===== src/rtl/uart_comm_host.sv =====
`default_nettype none
// ============================================================================
// Module  : uart_comm_host
// Brief   : Issues PING/INFO commands over a byte UART and parses the reply.
// Revision: 1.0 - initial release
// ============================================================================
module uart_comm_host #(
    parameter logic [15:0] TIMEOUT_CYCLES = 16'd50000
) (
    input  logic        clk,
    input  logic        reset,
    input  logic        cmd_valid,
    input  logic        cmd_type,
    output logic        cmd_ready,
    output logic        uart_tx_we,
    output logic [7:0]  uart_tx_data,
    input  logic        uart_tx_busy,
    input  logic        uart_rx_flag,
    input  logic [7:0]  uart_rx_byte,
    output logic        resp_valid,
    output logic [1:0]  resp_status,
    output logic [63:0] resp_info
);

    typedef enum logic [2:0] {
        S_IDLE      = 3'd0,
        S_SEND      = 3'd1,
        S_WAIT_RESP = 3'd2,
        S_RECV      = 3'd3,
        S_DONE      = 3'd4
    } state_t;

    localparam logic [1:0] c_ST_OK        = 2'd0;
    localparam logic [1:0] c_ST_INVALID   = 2'd1;
    localparam logic [1:0] c_ST_TIMEOUT   = 2'd2;
    localparam logic [1:0] c_ST_MALFORMED = 2'd3;

    state_t      r_state;
    logic        r_cmd_type;
    logic [2:0]  r_tx_idx;
    logic [15:0] r_timeout_cnt;
    logic [7:0]  r_rx_cnt;
    logic [7:0]  r_len;
    logic        r_info_type;
    logic [63:0] r_info_stage;
    logic        r_resp_valid;
    logic [1:0]  r_resp_status;
    logic [63:0] r_resp_info;

    logic        w_in_send;
    logic        w_tx_we;
    logic [7:0]  w_tx_byte;
    logic        w_last_tx;
    logic        w_timeout_hit;
    logic        w_len_ok;
    logic        w_type_ok;
    logic        w_last_rx;
    logic        w_shift_en;
    logic [63:0] w_stage_next;

    // The write strobe is gated combinationally so a busy FIFO never sees a write.
    assign w_in_send     = (r_state == S_SEND);
    assign w_tx_we       = w_in_send && !uart_tx_busy;
    assign w_tx_byte     = (r_cmd_type && (r_tx_idx == 3'd0)) ? 8'h08 : 8'h00;
    assign w_last_tx     = r_cmd_type ? (r_tx_idx == 3'd7) : 1'b1;
    assign w_timeout_hit = !uart_rx_flag && (r_timeout_cnt == TIMEOUT_CYCLES - 16'd1);
    assign w_len_ok      = (uart_rx_byte >= 8'd8) && (uart_rx_byte <= 8'd16);
    assign w_type_ok     = ((uart_rx_byte == 8'd0) && (r_len == 8'd16)) ||
                           ((uart_rx_byte == 8'd1) && (r_len == 8'd8));
    assign w_last_rx     = ((r_rx_cnt + 8'd1) == r_len);
    // Payload bytes 5..12 fill the 64-bit word, first byte ending up in [7:0].
    assign w_shift_en    = !r_info_type && (r_rx_cnt >= 8'd4) && (r_rx_cnt < 8'd12);
    assign w_stage_next  = w_shift_en ? {uart_rx_byte, r_info_stage[63:8]} : r_info_stage;

    assign cmd_ready    = (r_state == S_IDLE);
    assign uart_tx_we   = w_tx_we;
    assign uart_tx_data = w_in_send ? w_tx_byte : 8'h00;
    assign resp_valid   = r_resp_valid;
    assign resp_status  = r_resp_status;
    assign resp_info    = r_resp_info;

    always_ff @(posedge clk) begin
        if (reset) begin
            r_state       <= S_IDLE;
            r_cmd_type    <= 1'b0;
            r_tx_idx      <= 3'd0;
            r_timeout_cnt <= 16'd0;
            r_rx_cnt      <= 8'd0;
            r_len         <= 8'd0;
            r_info_type   <= 1'b0;
            r_info_stage  <= 64'd0;
            r_resp_valid  <= 1'b0;
            r_resp_status <= c_ST_OK;
            r_resp_info   <= 64'd0;
        end else begin
            r_resp_valid <= 1'b0;
            case (r_state)
                S_IDLE: begin
                    if (cmd_valid) begin
                        r_cmd_type <= cmd_type;
                        r_tx_idx   <= 3'd0;
                        r_state    <= S_SEND;
                    end
                end
                S_SEND: begin
                    if (w_tx_we) begin
                        if (w_last_tx) begin
                            r_timeout_cnt <= 16'd0;
                            r_rx_cnt      <= 8'd0;
                            r_info_type   <= 1'b0;
                            r_state       <= S_WAIT_RESP;
                        end else begin
                            r_tx_idx <= r_tx_idx + 3'd1;
                        end
                    end
                end
                S_WAIT_RESP: begin
                    if (uart_rx_flag) begin
                        r_timeout_cnt <= 16'd0;
                        if (!r_cmd_type) begin
                            r_resp_status <= (uart_rx_byte == 8'h01) ? c_ST_OK : c_ST_MALFORMED;
                            r_resp_valid  <= 1'b1;
                            r_state       <= S_DONE;
                        end else if (!w_len_ok) begin
                            r_resp_status <= c_ST_MALFORMED;
                            r_resp_valid  <= 1'b1;
                            r_state       <= S_DONE;
                        end else begin
                            r_len    <= uart_rx_byte;
                            r_rx_cnt <= 8'd1;
                            r_state  <= S_RECV;
                        end
                    end else if (w_timeout_hit) begin
                        r_resp_status <= c_ST_TIMEOUT;
                        r_resp_valid  <= 1'b1;
                        r_state       <= S_DONE;
                    end else begin
                        r_timeout_cnt <= r_timeout_cnt + 16'd1;
                    end
                end
                S_RECV: begin
                    if (uart_rx_flag) begin
                        r_timeout_cnt <= 16'd0;
                        r_rx_cnt      <= r_rx_cnt + 8'd1;
                        r_info_stage  <= w_stage_next;
                        if (((r_rx_cnt == 8'd1) || (r_rx_cnt == 8'd2)) && (uart_rx_byte != 8'h00)) begin
                            r_resp_status <= c_ST_MALFORMED;
                            r_resp_valid  <= 1'b1;
                            r_state       <= S_DONE;
                        end else if (r_rx_cnt == 8'd3) begin
                            if (!w_type_ok) begin
                                r_resp_status <= c_ST_MALFORMED;
                                r_resp_valid  <= 1'b1;
                                r_state       <= S_DONE;
                            end else begin
                                r_info_type <= uart_rx_byte[0];
                            end
                        end else if (w_last_rx) begin
                            r_resp_status <= r_info_type ? c_ST_INVALID : c_ST_OK;
                            r_resp_valid  <= 1'b1;
                            r_state       <= S_DONE;
                            if (!r_info_type) begin
                                r_resp_info <= w_stage_next;
                            end
                        end
                    end else if (w_timeout_hit) begin
                        r_resp_status <= c_ST_TIMEOUT;
                        r_resp_valid  <= 1'b1;
                        r_state       <= S_DONE;
                    end else begin
                        r_timeout_cnt <= r_timeout_cnt + 16'd1;
                    end
                end
                S_DONE: begin
                    r_state <= S_IDLE;
                end
                default: begin
                    r_state <= S_IDLE;
                end
            endcase
        end
    end

endmodule
`default_nettype wire


===== config.mk =====
export PLATFORM = ihp-sg13g2
export DESIGN_NAME = uart_comm_host
export DESIGN_NICKNAME = d
export VERILOG_FILES = /design/src/rtl/uart_comm_host.sv
export SDC_FILE = /design/constraint.sdc
export NUM_CORES = 1
export LEC_CHECK = 0
export ABC_CLOCK_PERIOD_IN_PS = 1800
export BUFFER_PORTS_ARGS = -buffer_cell sg13g2_buf_2
export CAP_MARGIN = 20
export CORE_MARGIN = 22
export CORE_UTILIZATION = 35
export CTS_BUF_LIST = sg13g2_buf_8
export CTS_CLUSTER_DIAMETER = 30
export DETAILED_ROUTE_END_ITERATION = 12
export GPL_ROUTABILITY_DRIVEN = 0
export SKIP_CTS_REPAIR_TIMING = 1
export SYNTH_ARGS = -nofsm -noshare
export SYNTH_HDL_FRONTEND = slang
export SYNTH_SLANG_ARGS = --single-unit
export TNS_END_PERCENT = 100

===== constraint.sdc =====
create_clock -name clk -period 1.8 [get_ports clk]
set_input_delay 0.36 -clock clk [delete_from_list [all_inputs] [get_ports clk]]
set_output_delay 0.36 -clock clk [all_outputs]
set_load 0.03 [all_outputs]

# After elaboration in Yosys (flattened, before gate mapping)
# Index checks and enable logic that the tools add are counted.
totals:
  regBits: 171
  out_inout_bits: 77
classes:
  mux: 62
  n_lt_le_gt_ge: 4
  reduce_logical: 34
  eq_ne: 27
  bitwise_logic: 3
  addsub: 3
ops:
  columns: ["op", "count"]
  rows:
  - ["16-bit two-way mux", 4]
  - ["64-bit two-way mux", 1]
  - ["8-bit two-way mux", 6]
  - ["3-bit two-way mux", 15]
  - ["16-bit case mux with 2 select lines", 1]
  - ["8-bit case mux with 3 select lines", 1]
  - ["2-bit two-way mux", 10]
  - ["2-bit inequality test (second input constant)", 10]
  - ["1-bit two-way mux", 17]
  - ["16-bit by 1-bit adder with 16-bit output (second input constant)", 1]
  - ["16-bit equality test (second input constant)", 1]
  - ["8-bit by 1-bit equality test with 1-bit output (second input constant)", 2]
  - ["8-bit by 2-bit equality test with 1-bit output (second input constant)", 2]
  - ["4-bit AND reduction", 4]
  - ["7-bit AND reduction", 2]
  - ["3-bit case mux with 4 select lines", 1]
  - ["5-bit inequality test (second input constant)", 2]
  - ["1-bit logical AND", 9]
  - ["8-bit by 1-bit adder with 8-bit output (second input constant)", 1]
  - ["8-bit by 4-bit equality test with 1-bit output (second input constant)", 1]
  - ["8-bit by 5-bit equality test with 1-bit output (second input constant)", 1]
  - ["8-bit equality test", 1]
  - ["8-bit by 3-bit greater-or-equal comparator with 1-bit output (second input constant)", 1]
  - ["8-bit by 4-bit greater-or-equal comparator with 1-bit output (second input constant)", 1]
  - ["other kinds (25)", 38]

# Logic depth before layout (Yosys ltp)
# Gate-level depths: netlist (run 1).
logic_depth:
  depth_word: 8
  mapped_depth: 11
  depth_no_buf: 6

# Worst setup path after synthesis (run 1)
# No wires, ideal clock.
synth_timing:
  path_type: "flip-flop to flip-flop"
  startpoint: "register r_rx_cnt[2]"
  endpoint: "register r_resp_status[0], in the netlist resp_status[0]"
  synth_period_minus_slack_ps: 1478
  setup_slack_ps: 322
  arrival_time_ps: 1356
  n_path_buf: 4
  path_stages_with_launch: 11
  path_cell_list: "dfrbpq_1 > buf_8 > and4_1 > buf_8 > and4_1 > nor3_1 > or4_1 > buf_4 > buf_8 > a22oi_1 > mux2_1"
synth_via:
  elab_chain_cells: 6
  word_cells_on_any_way: 14
synth_rtl:
  columns: ["element", "line_no", "rtl"]
  rows:
  - ["start, declared", "42", "logic [7:0] r_rx_cnt;"]
  - ["start signal, assigned", "144", "r_rx_cnt <= r_rx_cnt + 8'd1;"]
  - ["parallel branches: the longest is 6 deep, another holds 8-bit by 1-bit adder with 8-bit output", null, null]
  - ["end signal, assigned", "93", "r_resp_status <= c_ST_OK;"]
  - ["end signal, assigned", "147", "r_resp_status <= c_ST_MALFORMED;"]
  - ["end signal, assigned", "152", "r_resp_status <= c_ST_MALFORMED;"]
  - ["end, declared", "47", "logic [1:0] r_resp_status;"]
# Parallel ways; which one is timed is not known.
# A chain may end at the register's enable or synchronous reset.

# Final worst setup path (run 1)
layout_timing:
  startpoint: "register r_rx_cnt[3]"
  endpoint: "register r_resp_info[10], in the netlist resp_info[10]"
layout_via:
  elab_chain_cells: 5
  word_cells_on_any_way: 15
layout_rtl:
  columns: ["element", "line_no", "rtl"]
  rows:
  - ["parallel branches: the longest is 5 deep, another holds 8-bit by 1-bit adder with 8-bit output", null, null]
  - ["end signal, assigned", "163", "r_resp_info <= w_stage_next;"]
  - ["end, declared", "48", "logic [63:0] r_resp_info;"]
# Parallel ways; which one is timed is not known.

==> run_results.csv, run 1 <==
group,metric,value,unit
outcome,run_status,"finished, violations left",
outcome,violations,"fanout limit",
floorplan,tap_cells,0,
floorplan,die-area,70300,um2
route,vias,8059,
synth,synthesis.area,17100,um2
timing,period_share,0.937,
synth,yosysTopAreaCellShare,0.490,
clock_network,cts_tree,"built",
critical_path,cp_slowest_stage_delay,250,ps
global_route,grt_max_degree,17,
floorplan,placeableCoreArea,48400,um2
route,wl,34600,um
cells_and_area,area_growth,20.3,%
cells_and_area,fin_nets,1408,
critical_path,cp.buffers_inverters,2,
critical_path,crit_slowest_cell,"dfrbpq_1",
critical_path,arrival,1870,ps
floorplan,initial_utilization,0.354,
synth,syn-instance-count,1043,
synth,synth.distinct_cells,36,
critical_path,crit_type,"flip-flop to flip-flop",
floorplan,io_pins,91,
timing,rsz0062_at_grt,"false",
critical_path,critPathLaunchType,"flip-flop",
pwr,powerDensity,423,nW/um2
critical_path,critPathTopFamily,"simple AND/OR/NAND/NOR gates",
timing,setup_viol,0,
clock_network,clkSlewWorstSetupHoldPaths,30,ps
clock_network,cts_buffers,49,
timing,max_freq,593,MHz
pwr,irDropWorstVdd,24.5,mV
global_route,grtUsageTotal,0.0655,
floorplan,num_rows,58,
global_route,grt_pass1_vias,8134,
cells_and_area,drive_above_1_share,0.139,
synth,yosys-top-cells-area,"dfrbpq_1 (49%), a21oi_1 (8.6%), mux2_1 (8.3%)",
timing,drv_fanout,1,
pwr,p_leak,1830,nW
critical_path,end_kind,"flip-flop",
synth,ys.flop_type,"dfrbpq_1",
timing,fin_worst_skew,10.0,ps
hold_path,hold_path.class,"input pin to flip-flop",
job,cap_violations,0,
timing,relSlewSlack,0.868,
placement,pre_cts_slack,26.6,ps
clock_network,htreeDepth,5,
synth,seq_area_frac_synth,0.490,
route,via_per_inst,5.74,
timing,worstMarginPinSlew,331,ps
timing,fin_crit,1690,ps
global_route,grt_overflow,0,
global_route,grt_pass1_wl,54100,um
timing,setup_ws,113,ps
synth,yosys_warnings,1,
critical_path,cp.required,1980,ps
floorplan,dieWidth,265,um
route,drtAntennaViolNets,0,
critical_path,worstPathCellList,"and4_1 -> a221oi_1 -> nor3_1 -> or4_1 -> buf_1 -> buf_1 -> o21ai_1 -> a21oi_1",
clock_network,clk_latency,310,ps
timing,final_max_slew_viol_count,0,
cells_and_area,antenna_cells,0,
synth,ys_ff_latch,171,
global_route,antenna_found_initial,0,
route,drt_iter0_markers,380,
route,drc_errors,0,
route,drt-pass1-iter-count,4,
timing,tns,0,ps
clock_network,root_buffer,"buf_8",
synth,syn_area_per_cell,16.4,um2
placement,io_buffers,83,
critical_path,crit_fanout,8,
clock_network,cts_sinks,171,
critical_path,crit_top_cell,"buf_1",
clock_network,clk_path_buf_depth,3,
floorplan,fp.dieH,265,um
placement,detailed_place_hpwl,26500,um
synth,yosysTopAreaCell,"dfrbpq_1",
timing,hold_viol_final,0,
route,post_drt_wl_per_cell,24.7,um
[cells in the mapped netlist (6+ instances only)]
cell type,instances
and4_1,6
nor3_1,21
nor2_1,38
mux2_1,78
nand3_1,80
nand2_1,165
inv_1,20
a221oi_1,12
a21oi_1,163
buf_1,37
nor4_1,8
dfrbpq_1,171
buf_4,12
and2_1,22
buf_8,16
nor2b_1,11
o21ai_1,84
buf_2,43
[routing by layer]
layer / up-vias / GRT usage / share of wire / wire length [um]
Metal1: 4298 / - / - / -
Metal4: 2 / 0.000749 / 0.021 / 743
Metal3: 133 / 0.102 / 0.44 / 15100
Metal5: - / 0 / 0.00035 / 12
Metal2: 3626 / 0.166 / 0.54 / 18800
[worst paths after layout]
| kind | cells after the start | end | startpoint | slack (ps) |
|---|---|---|---|---|
| worst max register to register | 8 | resp_info[10]$_SDFFE_PP0P_ | r_rx_cnt[3]$_SDFFE_PP0P_ | 110 |
| worst min-delay path | 3 | r_cmd_type$_SDFFE_PP0P_ | cmd_type | 220 |
| worst min register to register | 2 | r_info_stage[6]$_SDFFE_PP0P_ | r_info_stage[6]$_SDFFE_PP0P_ | 290 |
| worst max-delay path | 8 | resp_info[10]$_SDFFE_PP0P_ | r_rx_cnt[3]$_SDFFE_PP0P_ | 110 |
[where the power goes]
part,switching (mW),internal [mW]
Sequential,0.0155,5.17
Clock,1.19,2.01
Combinational,0.236,0.0893
[worst reg2reg max path, delay by kind of cell, from the launching register on]
family,cells,stage delay [ps]
AND/OR/NAND/NOR,3,630
flip-flops,1,250
AO/OA/AOI/OAI,3,300
buffers and inverters,2,390
[stage by stage]
| stage | util | cells | area, um2 | hold slack [ps] | total power [mW] |
|---|---|---|---|---|---|
| global placement | 0.399 | 1342 | 19300 | 284 | 5.54 |
| floorplan | - | 1219 | 18400 | 272 | 5.47 |
| finish | 0.425 | 1403 | 20600 | 225 | 8.71 |
| detailed placement | 0.399 | 1342 | 19300 | 290 | 5.54 |
| CTS | 0.425 | 1402 | 20600 | 196 | 8.74 |
| global route | 0.425 | 1403 | 20600 | 211 | 8.95 |
[state kept, by name, summed over array words and instances, names as in the netlist]
signal         count
r_timeout_cnt     16
r_info_type        1
r_tx_idx           3
r_cmd_type         1
resp_valid         1
resp_status        2
r_rx_cnt           8
r_state            3
resp_info         64
r_len              8
r_info_stage      64
[layout by cell type (no fill, tap or decap), types with 6 or more instances in the layout]
cell and count:
a221oi_1 12, mux2_1 78, nor2_1 38, buf_8 62, buf_4 12, dfrbpq_1 170
buf_1 103, o21ai_1 84, nand3_1 80, nand2_1 164, tielo 7, a21oi_1 163
buf_2 104, nor3_1 20, and2_1 22, inv_1 31, nor4_1 8, tiehi 171
nor2b_1 10, and4_1 6
[area by class of cell]
cell class | instances | area [um2]
multi-input combinational | 742 | 7420
clock buffer | 49 | 1160
tie | 178 | 1290
inverter | 20 | 109
fill | 3004 | 27800
clock inverter | 11 | 59.9
sequential | 171 | 8380
timing repair buffer | 232 | 2170
[cells by family (layout without fill, tap and decap cells)]
family,Yosys count,in the layout,synth area share
AO/OA/AOI/OAI,270,270,0.149
XOR/XNOR,7,7,0.00594
buffers and inverters,128,312,0.0771
AND/OR/NAND/NOR,387,387,0.195
multiplexers,78,78,0.0827
flip-flops,171,171,0.490
other,2,178,0.000848
Power figures use the tool's default switching activity.
==> run 2: changes to the inputs <==
--- a/config.mk
+++ b/config.mk
@@ -7,11 +7,10 @@
 export LEC_CHECK = 0
 export ABC_CLOCK_PERIOD_IN_PS = 1800
-export BUFFER_PORTS_ARGS = -buffer_cell sg13g2_buf_2
 export CAP_MARGIN = 20
 export CORE_MARGIN = 22
 export CORE_UTILIZATION = 35
 export CTS_BUF_LIST = sg13g2_buf_8
-export CTS_CLUSTER_DIAMETER = 30
 export DETAILED_ROUTE_END_ITERATION = 12
+export DONT_BUFFER_PORTS = 1
 export GPL_ROUTABILITY_DRIVEN = 0
 export SKIP_CTS_REPAIR_TIMING = 1
==> constraint.sdc (replaced) <==
create_clock -name clk -period 1.8 [get_ports clk]
set_input_delay 0.09 -clock clk [delete_from_list [all_inputs] [get_ports clk]]
set_output_delay 0.09 -clock clk [all_outputs]
set_load 0.03 [all_outputs]
==> run 2 against run 1 <==
  * The run ends with hold timing, fanout limit unresolved
  * Clock skew barely moved
  * Final cell count fell by 7.7%
  * Combinational power fell by 17%
  * Setup slack improved by 4.0 ps
  * Count of clock-buffer cells in the layout did not move
  * Flip-flop and latch count did not move
  * Die area did not move
  * First-iteration DRC count rose by 7.4%
  * Largest power group unchanged
  * Highest routed layer unchanged
==> run_results.csv, run 2 (synthesis gave the netlist of run 1 again) <==
group,metric,value,unit
floorplan,num_rows,58,
route,wl,34700,um
critical_path,crit_path_end,"resp_info[3]$_SDFFE_PP0P_",
route,wirelength_metal2,18800,um
critical_path,cp-startpoint,"r_rx_cnt[0]$_SDFFE_PP0P_",
critical_path,crit_slowest_cell,"or4_2",
floorplan,tap_cells,0,
floorplan,fp.dieH,265,um
outcome,violations,"hold timing, fanout limit",
timing,fin_worst_skew,10.1,ps
critical_path,worstPathCellList,"buf_1 -> nand3_1 -> xnor2_1 -> or4_2 -> buf_8 -> buf_1 -> o21ai_1 -> a21oi_1",
timing,fin_crit,1680,ps
cells_and_area,area_growth,14.8,%
cells_and_area,fin_cells,1295,
critical_path,reg2reg_slack,120,ps
cells_and_area,fin_nets,1300,
clock_network,clk_latency,310,ps
critical_path,worstReg2RegEnd,"resp_info[3]$_SDFFE_PP0P_",
critical_path,cp.required,1990,ps
cells_and_area,drive_above_1_share,0.0795,
placement,dpl.cell_count,1218,
timing,worstMarginPinSlew,336,ps
clock_network,clk_path_buf_depth,3,
critical_path,arrival,1870,ps
route,post_drt_wl_per_cell,26.8,um
floorplan,dieWidth,265,um
job,cap_violations,0,
critical_path,reg2reg_depth,8,
cells_and_area,antenna_cells,0,
global_route,grt_overflow,0,
timing,period_share,0.935,
clock_network,cts_sinks,171,
critical_path,crit_fanout,8,
critical_path,critPathLaunchType,"flip-flop",
critical_path,rr_startpoint,"r_rx_cnt[0]$_SDFFE_PP0P_",
route,via_per_inst,6.07,
cells_and_area,nFillCells,2982,
global_route,grtUsageTotal,0.0649,
critical_path,cp_slowest_stage_delay,330,ps
route,drtAntennaViolNets,0,
global_route,antenna_found_initial,0,
placement,io_buffers,0,
cells_and_area,layout_common_cells,"dfrbpq_1 (171), tiehi (171), nand2_1 (165)",
critical_path,crit_type,"flip-flop to flip-flop",
route,vias,7859,
critical_path,path_depth,8,
route,dr_wl_metal3,14900,um
timing,relSlewSlack,0.866,
global_route,grt_pass1_vias,7923,
timing,max_freq,594,MHz
route,drt-pass1-iter-count,5,
outcome,run_status,"finished, violations left",
floorplan,placeableCoreArea,48400,um2
floorplan,io_pins,91,
critical_path,end_kind,"flip-flop",
timing,tns,0,ps
floorplan,initial_utilization,0.354,
timing,final_max_slew_viol_count,0,
clock_network,htreeDepth,5,
pwr,irDropWorstVdd,3.31,mV
critical_path,crit_top_cell,"buf_1",
clock_network,cts_tree,"built",
global_route,grt_max_degree,162,
cells_and_area,multi_input_area,7410,um2
timing,hold_viol_final,149,
global_route,grt_pass1_wl,53500,um
clock_network,cts_buffers,49,
route,drc_errors,0,
clock_network,clkSlewWorstSetupHoldPaths,30,ps
clock_network,root_buffer,"buf_8",
hold_path,hold_path.class,"input pin to flip-flop",
hold_path,hp-start,"reset",
route,wl_metal4,922,um
timing,drv_fanout,1,
critical_path,critPathTopFamily,"simple AND/OR/NAND/NOR gates",
placement,detailed_place_hpwl,25100,um
critical_path,cp.buffers_inverters,3,
pwr,powerDensity,441,nW/um2
timing,setup_viol,0,
pwr,p_leak,1880,nW
cells_and_area,seq_area,8380,um2
timing,fin_hold_ws,-121,ps
floorplan,die-area,70300,um2
route,drt_iter0_markers,408,
==> run 2: area by class of cell <==
cell class / instances / area share
clock inverter: 11 / 0.00305
clock buffer: 49 / 0.0588
tie: 178 / 0.0657
multi-input combinational: 742 / 0.377
sequential: 171 / 0.426
inverter: 20 / 0.00554
timing repair buffer: 124 / 0.0634
==> run 2: how the worst min path moves through the flow <==
stage,cells after the start,to
final,1,r_timeout_cnt[13]$_SDFFE_PP0P_
after global routing,3,r_cmd_type$_SDFFE_PP0P_
after CTS,2,r_info_stage[63]$_SDFFE_PP0P_
after detailed placement,2,r_info_stage[63]$_SDFFE_PP0P_
after global placement,2,r_info_stage[63]$_SDFFE_PP0P_
after floorplan,2,r_cmd_type$_SDFFE_PP0P_
==> run 2: report_power, final <==
group	switching, mW	total (mW)	internal, mW
combinational	0.191	0.270	0.0793
clock	1.19	3.21	2.01
sequential	0.0176	5.18	5.17
total	1.40	8.66	7.26
==> run 2: per-stage QoR <==
stage / setup slack (ps) / power (mW) / util / area [um2]
6_report: 117 / 8.66 / 0.406 / 19700
5_1_grt: -4.98 / 8.92 / 0.406 / 19700
4_1_cts: 18.7 / 8.67 / 0.401 / 19400
3_5_place_dp: 24.1 / 5.47 / 0.375 / 18200
3_3_place_gp: 111 / 5.46 / 0.375 / 18200
2_1_floorplan: 322 / 5.47 / - / 18400
==> run 2: worst reg2reg max path: stages (launching register included) <==
cell and delay (ps):
dfrbpq_1 200, buf_1 150, nand3_1 200, xnor2_1 180, or4_2 330, buf_8 120
buf_1 150, o21ai_1 140, a21oi_1 80
==> run 2: routing by layer <==
metal,vias up,part of all wire,GRT usage
Metal1,4079,-,-
Metal2,3605,0.54,0.165
Metal3,169,0.43,0.102
Metal4,6,0.027,0.000312
Metal5,-,0.0016,0
==> run 3: changes to the inputs <==
ABC_AREA = 1   (was default)
==> run 3 against run 2 <==
  * The flow finishes with violations (fanout limit)
  * Final cell count shrank 0.39%
  * Utilization up 0.54 points
  * Setup slack improved by 10 ps
  * Wire length down 11%
  * Register-to-register slack hardly changed
  * Critical path type unchanged
  * Largest power group unchanged
  * Highest routed layer is now Metal4
==> run_results.csv, run 3 <==
group,metric,value,unit
cells_and_area,fin_nets,1295,
synth,seq_area_frac_synth,0.503,
cells_and_area,nFillCells,2935,
global_route,grt_overflow,0,
timing,tns,0,ps
clock_network,cts_buffers,49,
synth,synthesis.area,16600,um2
timing,fin_crit,1670,ps
synth,syn_area_per_cell,16.4,um2
hold_path,hold_path.class,"input pin to flip-flop",
synth,ys.flop_type,"dfrbpq_1",
outcome,violations,"fanout limit",
critical_path,arrival,1860,ps
job,cap_violations,0,
global_route,grtUsageTotal,0.0592,
floorplan,placeableCoreArea,47000,um2
synth,synthMostInstantiatedCell,"dfrbpq_1",
floorplan,dieWidth,262,um
floorplan,die-area,68700,um2
timing,period_share,0.929,
clock_network,root_buffer,"buf_8",
global_route,use_metal2,0.144,
pwr,p_leak,1820,nW
cells_and_area,drive_above_1_share,0.229,
timing,fin_worst_skew,10.6,ps
route,via_per_inst,5.52,
timing,hold_viol_final,0,
cells_and_area,fin_util,0.411,
clock_network,cts_tree,"built",
route,post_drt_wl_per_cell,24.0,um
timing,max_freq,598,MHz
critical_path,crit_type,"flip-flop to flip-flop",
cells_and_area,area_growth,16.0,%
clock_network,clkSlewWorstSetupHoldPaths,30,ps
global_route,use_metal4,0,
floorplan,fp.dieH,262,um
global_route,grt.metal3_usage,0.0979,
critical_path,end_kind,"flip-flop",
route,drt-pass1-iter-count,4,
timing,setup_viol,0,
cells_and_area,fin_cells,1290,
synth,yosys-top-cells-area,"dfrbpq_1 (50%), nor2_2 (7.8%), o21ai_1 (7.5%)",
cells_and_area,layout_common_cells,"dfrbpq_1 (171), tiehi (171), o21ai_1 (137)",
route,drtAntennaViolNets,0,
global_route,grt_max_degree,81,
timing,relSlewSlack,0.813,
global_route,top_usage_layer,"Metal2",
timing,rsz0062_at_grt,"false",
global_route,grt_pass1_wl,47800,um
synth,yosysTopAreaCell,"dfrbpq_1",
synth,synth_commonest_cells,"dfrbpq_1 (171), o21ai_1 (137), nor2_2 (119), a21oi_1 (111), nor2_1 (62)",
timing,worstMarginPinSlew,468,ps
pwr,powerDensity,561,nW/um2
synth,yosysTopAreaCellShare,0.503,
clock_network,clk_path_buf_depth,3,
timing,final_max_slew_viol_count,0,
synth,yosys_warnings,1,
outcome,run_status,"finished, violations left",
placement,detailed_place_hpwl,23200,um
global_route,antenna_found_initial,0,
route,vias,7121,
clock_network,htreeDepth,5,
synth,synth.distinct_cells,32,
critical_path,critPathLaunchType,"flip-flop",
critical_path,cp.required,1990,ps
floorplan,io_pins,91,
cells_and_area,antenna_cells,0,
route,drt_iter0_markers,315,
timing,drv_fanout,3,
synth,ys_ff_latch,171,
floorplan,tap_cells,0,
clock_network,clk_latency,310,ps
floorplan,num_rows,57,
placement,io_buffers,0,
floorplan,initial_utilization,0.355,
route,wl,31000,um
route,drc_errors,0,
pwr,irDropWorstVdd,6.00,mV
critical_path,crit_fanout,7,
placement,dpl.cell_count,1214,
synth,syn-instance-count,1013,
timing,fin_hold_ws,19.0,ps
global_route,grt_pass1_vias,7236,
clock_network,cts_sinks,171,
[run 3: cell count changes after synthesis, moves of 39 or more]
| cell | previous run | this run |
|---|---|---|
| buf_2 | 43 | 4 |
| a21oi_2 | 1 | 56 |
| nand2b_1 | 5 | 52 |
| nand2_1 | 165 | 54 |
| a21oi_1 | 163 | 111 |
| inv_1 | 20 | 59 |
| nor2_2 | 2 | 119 |
| nand3_1 | 80 | 15 |
| mux2_1 | 78 | 0 |
| o21ai_1 | 84 | 137 |
[run 3: cell families after synthesis]
kind of cell,after synthesis,synth area share
other,2,0.000872
XOR/XNOR,11,0.00959
flip-flops,171,0.503
buffers and inverters,138,0.0834
AND/OR/NAND/NOR,378,0.212
AO/OA/AOI/OAI,313,0.191
[run 3: metal layers]
layer,wire (um),vias to the layer above
Metal3,13900,103
Metal4,457,0
Metal2,16600,3150
Metal5,0,-
Metal1,-,3868
[run 3: path summary, 6_finish.rpt]
path                                       from                             to  slack (ps)  cells after the start
setup / recovery       r_rx_cnt[3]$_SDFFE_PP0P_     resp_info[28]$_SDFFE_PP0P_         130                     15
hold / removal                     uart_rx_flag  r_timeout_cnt[6]$_SDFFE_PP0P_          20                      3
setup reg to reg       r_rx_cnt[3]$_SDFFE_PP0P_     resp_info[28]$_SDFFE_PP0P_         130                     15
hold reg to reg   r_timeout_cnt[2]$_SDFFE_PP0P_  r_timeout_cnt[2]$_SDFFE_PP0P_         310                      2
[run 3: cell type report]
type                    count  area (um2)  area share
flip-flops and latches    171        8380       0.434
tie cells                 178        1290      0.0669
repair buffers            116        1180      0.0611
clock buffers              49        1160      0.0598
inverters                  63         354      0.0183
multi-input cells         702        6900       0.357
clock inverters            11        59.9     0.00310
[run 3: power by group]
part / switching (mW) / internal [mW]
sequential: 0.158 / 5.51
combinational: 1.32 / 0.645
clock: 1.19 / 2.01
total: 2.67 / 8.17
[run 3: worst max-delay path: stages, from the launching register on]
cell and delay [ps]:
dfrbpq_1 210, nand2_2 80, nor2_2 110, nand4_1 160, buf_1 120, nand2_2 40
nand2_2 60, nand2_2 30, nor2b_2 100, nand3_1 150, buf_8 140, buf_8 90
buf_1 110, nor2_2 70, a21oi_2 40, nor2_2 50
[run 3: through the flow]
stage               total power, mW  worst slack [ps]  cell area [um2]
global placement               7.56              92.5            17800
finish                         10.8               128            19300
detailed placement             7.59              50.7            17800
global route                   11.3              5.45            19300
floorplan                      7.09               336            17900
CTS                            10.8              48.9            19000
